$ cat src/rtl/branch_predictor.sv
// ---------------------------------------------------------------------------
// branch_predictor
//
// Next-PC predictor for the pipelined 16-bit datapath. A direct-mapped branch
// target buffer (BTB) supplies targets; a pattern history table (PHT) of 2-bit
// saturating counters supplies direction for conditional branches. The PHT is
// indexed by the low PC bits (bimodal, MODE = 0) or by the low PC bits XOR the
// global history register (gshare, MODE = 1).
//
// Ports
//   clk, reset         : clock, asynchronous active-high reset
//   if_pc, lookup_en   : fetch PC; lookup_en qualifies the hit statistic only
//   pred_hit           : BTB entry valid with matching tag
//   pred_taken         : predicted taken
//   pred_target        : predicted next PC (target or if_pc+1)
//   ghr                : current global history, carried down the pipe to ID
//   upd_*              : branch/jump resolution from ID (pc, kind, outcome,
//                        the prediction that was made and its ghr snapshot)
//   mispredict         : flush IF/ID and redirect fetch to redirect_pc
//   redirect_pc        : correct next PC of the resolving instruction
//   hit_count          : saturating count of advancing fetches that hit
//   mispredict_count   : saturating count of mispredicted resolutions
// ---------------------------------------------------------------------------
module branch_predictor #(
  parameter int WORD_SIZE  = 16,
  parameter int INDEX_BITS = 6,
  parameter int TAG_BITS   = WORD_SIZE - INDEX_BITS,
  parameter int MODE       = 0
) (
  input  logic                  clk,
  input  logic                  reset,

  input  logic [WORD_SIZE-1:0]  if_pc,
  input  logic                  lookup_en,
  output logic                  pred_hit,
  output logic                  pred_taken,
  output logic [WORD_SIZE-1:0]  pred_target,
  output logic [INDEX_BITS-1:0] ghr,

  input  logic                  upd_valid,
  input  logic [WORD_SIZE-1:0]  upd_pc,
  input  logic                  upd_is_branch,
  input  logic                  upd_taken,
  input  logic [WORD_SIZE-1:0]  upd_target,
  input  logic                  upd_pred_taken,
  input  logic [WORD_SIZE-1:0]  upd_pred_target,
  input  logic [INDEX_BITS-1:0] upd_ghr,

  output logic                  mispredict,
  output logic [WORD_SIZE-1:0]  redirect_pc,
  output logic [WORD_SIZE-1:0]  hit_count,
  output logic [WORD_SIZE-1:0]  mispredict_count
);

  localparam int ENTRIES = 1 << INDEX_BITS;
  localparam logic [WORD_SIZE-1:0] ONE_W = WORD_SIZE'(1);
  localparam logic [1:0] PHT_RESET = 2'b01;  // weakly not-taken

  // -------------------------------------------------------------------------
  // Helper functions
  // -------------------------------------------------------------------------

  // 2-bit saturating direction counter step.
  function automatic logic [1:0] pht_next(input logic [1:0] cnt, input logic taken);
    logic [1:0] res;
    res = cnt;
    if (taken) begin
      if (cnt != 2'b11) res = cnt + 2'd1;
    end else begin
      if (cnt != 2'b00) res = cnt - 2'd1;
    end
    return res;
  endfunction

  // Statistics counter that sticks at all-ones instead of wrapping.
  function automatic logic [WORD_SIZE-1:0] stat_next(input logic [WORD_SIZE-1:0] cnt,
                                                     input logic inc);
    logic [WORD_SIZE-1:0] res;
    res = cnt;
    if (inc && (cnt != {WORD_SIZE{1'b1}})) res = cnt + ONE_W;
    return res;
  endfunction

  // -------------------------------------------------------------------------
  // State
  // -------------------------------------------------------------------------
  logic [ENTRIES-1:0]    valid_q,  valid_d;
  logic [ENTRIES-1:0]    uncond_q, uncond_d;
  logic [1:0]            pht_q [ENTRIES];
  logic [1:0]            pht_d [ENTRIES];
  logic [INDEX_BITS-1:0] ghr_q,      ghr_d;
  logic [WORD_SIZE-1:0]  hit_cnt_q,  hit_cnt_d;
  logic [WORD_SIZE-1:0]  misp_cnt_q, misp_cnt_d;

  // Tag/target storage carries no reset: an entry is only observed through
  // its valid bit, which is cleared by reset.
  logic [TAG_BITS-1:0]   tag_q    [ENTRIES];
  logic [WORD_SIZE-1:0]  target_q [ENTRIES];

  // -------------------------------------------------------------------------
  // Lookup (IF, combinational)
  // -------------------------------------------------------------------------
  logic [INDEX_BITS-1:0] lk_idx;
  logic [INDEX_BITS-1:0] lk_pht_idx;
  logic [TAG_BITS-1:0]   lk_tag;

  assign lk_idx     = if_pc[INDEX_BITS-1:0];
  assign lk_tag     = if_pc[WORD_SIZE-1:INDEX_BITS];
  assign lk_pht_idx = (MODE == 1) ? (lk_idx ^ ghr_q) : lk_idx;

  // Jumps are always taken once the BTB knows them; branches ask the PHT.
  assign pred_hit    = valid_q[lk_idx] && (tag_q[lk_idx] == lk_tag);
  assign pred_taken  = pred_hit && (uncond_q[lk_idx] || pht_q[lk_pht_idx][1]);
  assign pred_target = pred_taken ? target_q[lk_idx] : (if_pc + ONE_W);
  assign ghr         = ghr_q;

  // -------------------------------------------------------------------------
  // Resolution (ID, combinational)
  // -------------------------------------------------------------------------
  // A target mismatch only matters when the instruction was actually taken.
  assign mispredict  = upd_valid &&
                       ((upd_pred_taken != upd_taken) ||
                        (upd_taken && (upd_pred_target != upd_target)));
  assign redirect_pc = (upd_valid && upd_taken) ? upd_target : (upd_pc + ONE_W);

  // -------------------------------------------------------------------------
  // Update next-state
  // -------------------------------------------------------------------------
  logic [INDEX_BITS-1:0] up_idx;
  logic [INDEX_BITS-1:0] up_pht_idx;
  logic [TAG_BITS-1:0]   up_tag;
  logic                  btb_we;
  logic                  pht_we;

  assign up_idx     = upd_pc[INDEX_BITS-1:0];
  assign up_tag     = upd_pc[WORD_SIZE-1:INDEX_BITS];
  // Train the counter that was consulted at fetch, i.e. with the fetch-time ghr.
  assign up_pht_idx = (MODE == 1) ? (up_idx ^ upd_ghr) : up_idx;

  // Only taken outcomes allocate; not-taken branches leave the BTB untouched.
  assign btb_we = upd_valid && upd_taken;
  assign pht_we = upd_valid && upd_is_branch;

  always_comb begin
    valid_d    = valid_q;
    uncond_d   = uncond_q;
    pht_d      = pht_q;
    ghr_d      = ghr_q;
    hit_cnt_d  = stat_next(hit_cnt_q, lookup_en && pred_hit);
    misp_cnt_d = stat_next(misp_cnt_q, mispredict);

    if (btb_we) begin
      valid_d[up_idx]  = 1'b1;
      uncond_d[up_idx] = !upd_is_branch;
    end

    if (pht_we) begin
      pht_d[up_pht_idx] = pht_next(pht_q[up_pht_idx], upd_taken);
      // Rebuilding from the fetch snapshot discards wrong-path history.
      ghr_d = {upd_ghr[INDEX_BITS-2:0], upd_taken};
    end
  end

  // -------------------------------------------------------------------------
  // Registers
  // -------------------------------------------------------------------------
  always_ff @(posedge clk or posedge reset) begin
    if (reset) begin
      valid_q    <= '0;
      uncond_q   <= '0;
      ghr_q      <= '0;
      hit_cnt_q  <= '0;
      misp_cnt_q <= '0;
      for (int k = 0; k < ENTRIES; k++) pht_q[k] <= PHT_RESET;
    end else begin
      valid_q    <= valid_d;
      uncond_q   <= uncond_d;
      ghr_q      <= ghr_d;
      hit_cnt_q  <= hit_cnt_d;
      misp_cnt_q <= misp_cnt_d;
      pht_q      <= pht_d;
    end
  end

  always_ff @(posedge clk) begin
    if (btb_we) begin
      tag_q[up_idx]    <= up_tag;
      target_q[up_idx] <= upd_target;
    end
  end

  assign hit_count        = hit_cnt_q;
  assign mispredict_count = misp_cnt_q;

endmodule

$ cat config.mk
export PLATFORM = ihp-sg13g2
export DESIGN_NAME = branch_predictor
export DESIGN_NICKNAME = d
export VERILOG_FILES = /design/src/rtl/branch_predictor.sv
export SDC_FILE = /design/constraint.sdc
export NUM_CORES = 2
export LEC_CHECK = 0
export BUFFER_PORTS_ARGS = -buffer_cell sg13g2_buf_1
export CORE_ASPECT_RATIO = 1.75
export CORE_MARGIN = 22
export CORE_UTILIZATION = 60
export CTS_CLUSTER_SIZE = 7
export DETAILED_ROUTE_END_ITERATION = 6
export GPL_ROUTABILITY_DRIVEN = 0
export PLACE_DENSITY = 0.77
export SETUP_SLACK_MARGIN = 0.3
export SYNTH_ARGS = -nofsm -noshare
export SYNTH_HDL_FRONTEND = slang
export SYNTH_SLANG_ARGS = --single-unit
$ cat constraint.sdc
create_clock -name clk -period 10.8 [get_ports clk]
set_input_delay 2.16 -clock clk [delete_from_list [all_inputs] [get_ports clk]]
set_output_delay 2.16 -clock clk [all_outputs]
set_load 0.05 [all_outputs]
==> summary.md <==
| Metric | Value |
|---|---|
| YS warnings | 1 |
| Pre-antenna DRT Iters | 5 |
| Hold crit path type | flip-flop to flip-flop |
| H-tree depth | 6 |
| Final setup TNS | 0 ns |
| ANT nets after route | 0 |
| CP endpoint kind | output port |
| Largest net degree at the start of global routing | 17 |
| RSZ-0062 raised after global routing | no |
| CP Launch Type | input pin |
| Die width | 443.7 um |
| Critical path cell sequence | buf_1 -> buf_2 -> buf_1 -> buf_1 -> buf_1 -> buf_1 -> buf_1 -> buf_1 -> o21ai_1 -> a221oi_1 -> a221oi_1 -> o21ai_1 -> xnor2_1 -> nand3_1 -> nor4_2 -> buf_1 -> mux2_1 -> buf_1 |
| FMAX | 110.9 MHz |
| Critical setup path kind | input pin to output port |
| Cts hold-fix bufs | 0 |
| # Taps | 0 |
| Outcome | complete, but fails checks |
| Slew margin rel. | 51.01% |
| Port bufs | 148 |
| Max-slew violations | 0 |
| DR WL/cell | 44.70 um |
| Area of the die | 329900 um2 |
| Final Skew | 0.01651 ns |
| Post-Place Worst Slack | 1.856 ns |
| Row cnt | 184 |
| Share of layout cells above drive strength 1 | 4.941% |
| Most frequent cells in the layout | 1958 x dfrbpq_1, 1913 x mux2_1, 1664 x tiehi |
| Syn Area/Cell | 26.43 um2 |
| Die H | 743.5 um |
| CTS root buf | buf_16 |
| Antenna violations before repair | 7 |
| Initial core utilization | 60.39% |
| Setup bufs post-CTS | 0 |
| CP max FO | 8 |
| Area growth, synth to finish | 17.87% |
| HPWL after detailed placement | 289.5 mm |
| Sinks on Clock Net | 1958 |
| R2R depth | 11 |
| CTS tree | built |
| Final instance area | 197700 um2 |
| Clock transition at path regs | 0.02 ns |
| Placed inst area | 179500 um2 |
| Hold Fails Final Rpt | 0 |
| Hold_ws | 0.2848 ns |
| Pwr per Cell Area | 101.0 nW/um2 |
| Final setup violation count | 0 |
| Critical Path Max Stage Delay | 0.72 ns |
| CP dominant cell by count | buf_1 |
| R2R Path End | hit_count[3] |
| Post-synthesis sequential area ratio | 57.18% |
| Synth Cell Area | 167700 um2 |
| Core box area | 277800 um2 |
| Maximum Capacitance Violations | 0 |
| Mapped Cells | 6346 |
| FF+latch count, synth | 1958 |
| Most common cell after layout, fill and taps aside | dfrbpq_1 |
| Max-fanout violation count | 2 |
| Worst endpoint required time | 8.64 ns |
| Critical Path AT | 6.86 ns |
| VDD IR max | 0.002189 V |
| Final total power | 19.98 mW |
| Worst-Skew Late Latency | 0.45 ns |
| Num CTS Buffers | 361 |
| Synth cell types | 38 |
| Final WS setup | 1.781 ns |
| Worst R2R Setup Slack | 7.78 ns |
| Worst-margin pin slew | 1.228 ns |
| GR Overflow Total | 0 |
| Max stage delay cell, worst path | nor4_2 |
| Leak | 6553 nW |
| Violated checks | fanout limit |
| WHS Path Cells | 2 |
| Max Buffers Root-to-Sink | 4 |
| Initial DRC Count | 4346 |
| CTS resizes | 0 |
| First-pass GRT wire length | 546.2 mm |
| Filler cells | 10805 |
| Crit path launch | if_pc[1] |
| Final Cycle Share | 83.51% |
| WL final | 388.2 mm |
| Reg-to-Reg Start | tag_q[3][5] |
| Hold EP | tag_q[56][3] |
| Ports | 150 |
| Vias per cell | 6.879 |
| DRC violations left | 0 |
| Nets@finish | 8721 |
| Min Tclk post-route | 9.019 ns |
| GRT Util Overall | 14.86% |
| Total number of vias | 59741 |
| Min-Delay Startpoint | tag_q[56][3] |
| Vias in the first global route | 60620 |
-- worst max-delay path by stage --
stage | endpoint | slack, ns | cells past startpoint
final | pred_target[0] | 1.78 | 18
after global routing | pred_target[12] | 1.58 | 18
after CTS | pred_target[12] | 1.84 | 18
after detailed placement | pred_target[12] | 1.86 | 18
after global placement | pred_target[0] | 1.90 | 17
after floorplan | ghr[0] | 3.47 | 1
-- stage by stage --
step	std cells	util, %
floorplan	8009	-
global placement	8281	64.63
detailed placement	8281	64.63
CTS	8683	71.18
global route	8683	71.18
finish	8685	71.19
-- report_power, final --
group | switching [mW] | internal, mW | total, mW
Clock | 2.44 | 5.39 | 7.84
Sequential | 0.235 | 10.7 | 10.9
Combinational | 0.599 | 0.651 | 1.25
Total | 3.27 | 16.7 | 20.0
-- flip-flops by register name, summed over array words and instances (netlist names) --
signal            count
target_q           1024
uncond_q             64
ghr                   6
pht_q               128
valid_q              64
hit_count            16
mispredict_count     16
tag_q               640
-- layout make-up --
class / count / area (um2) / area share [%]
flip-flops and latches: 1958 / 95920 / 48.51
multi-input cells: 3627 / 64090 / 32.41
clock buffers: 401 / 18190 / 9.199
tie cells: 1664 / 12080 / 6.108
repair buffers: 997 / 7243 / 3.663
inverters: 35 / 194.1 / 0.09818
diodes: 2 / 10.89 / 0.005506
clock inverters: 1 / 7.258 / 0.003670
-- critical path, delay by kind of cell --
family | cells | cell delay, ns
XOR/XNOR | 1 | 0.16
AND/OR/NAND/NOR | 2 | 1.09
multiplexers | 1 | 0.26
buffers and inverters | 10 | 2.44
AO/OA/AOI/OAI | 4 | 0.74
-- synth_stat cells, drive strengths merged --
cell type  instances  share of area, %
a21o               5             0.038
a21oi             95              0.51
a221oi            13              0.11
a22oi             80              0.52
and2              24              0.13
and3              12             0.091
and4               8             0.069
buf              725               4.5
dfrbpq          1958                57
inv               35              0.12
mux2            1913                21
mux4             465                11
nand2            134              0.58
nand2b            70              0.39
nand3             40              0.22
nand3b             7             0.053
nand4             27              0.18
nor2             312               1.4
nor2b             27              0.15
nor3              44              0.26
nor4              36              0.28
o21ai            134              0.72
or2               83              0.45
or3                4             0.030
or4               13              0.11
tiehi              1            0.0043
xnor2             47              0.41
xor2              34              0.29
-- layer usage --
| layer | track usage, % | routed length [um] | vias to the layer above | share of wire, % |
|---|---|---|---|---|
| Metal5 | 0 | 151 | - | 0.039 |
| Metal4 | 1.739 | 25030 | 35 | 6.4 |
| Metal3 | 21.49 | 155900 | 2314 | 40 |
| Metal2 | 37.91 | 207100 | 29305 | 53 |
| Metal1 | - | - | 28087 | - |
-- logic make-up after synthesis --
group | Yosys count | synth area share, %
compound gates | 327 | 1.906
xor+xnor | 81 | 0.7009
buf+inv | 760 | 4.610
flops | 1958 | 57.18
mux | 2378 | 31.25
other cells | 1 | 0.004327
simple gates | 841 | 4.343
(Power assumes the default switching activity.)
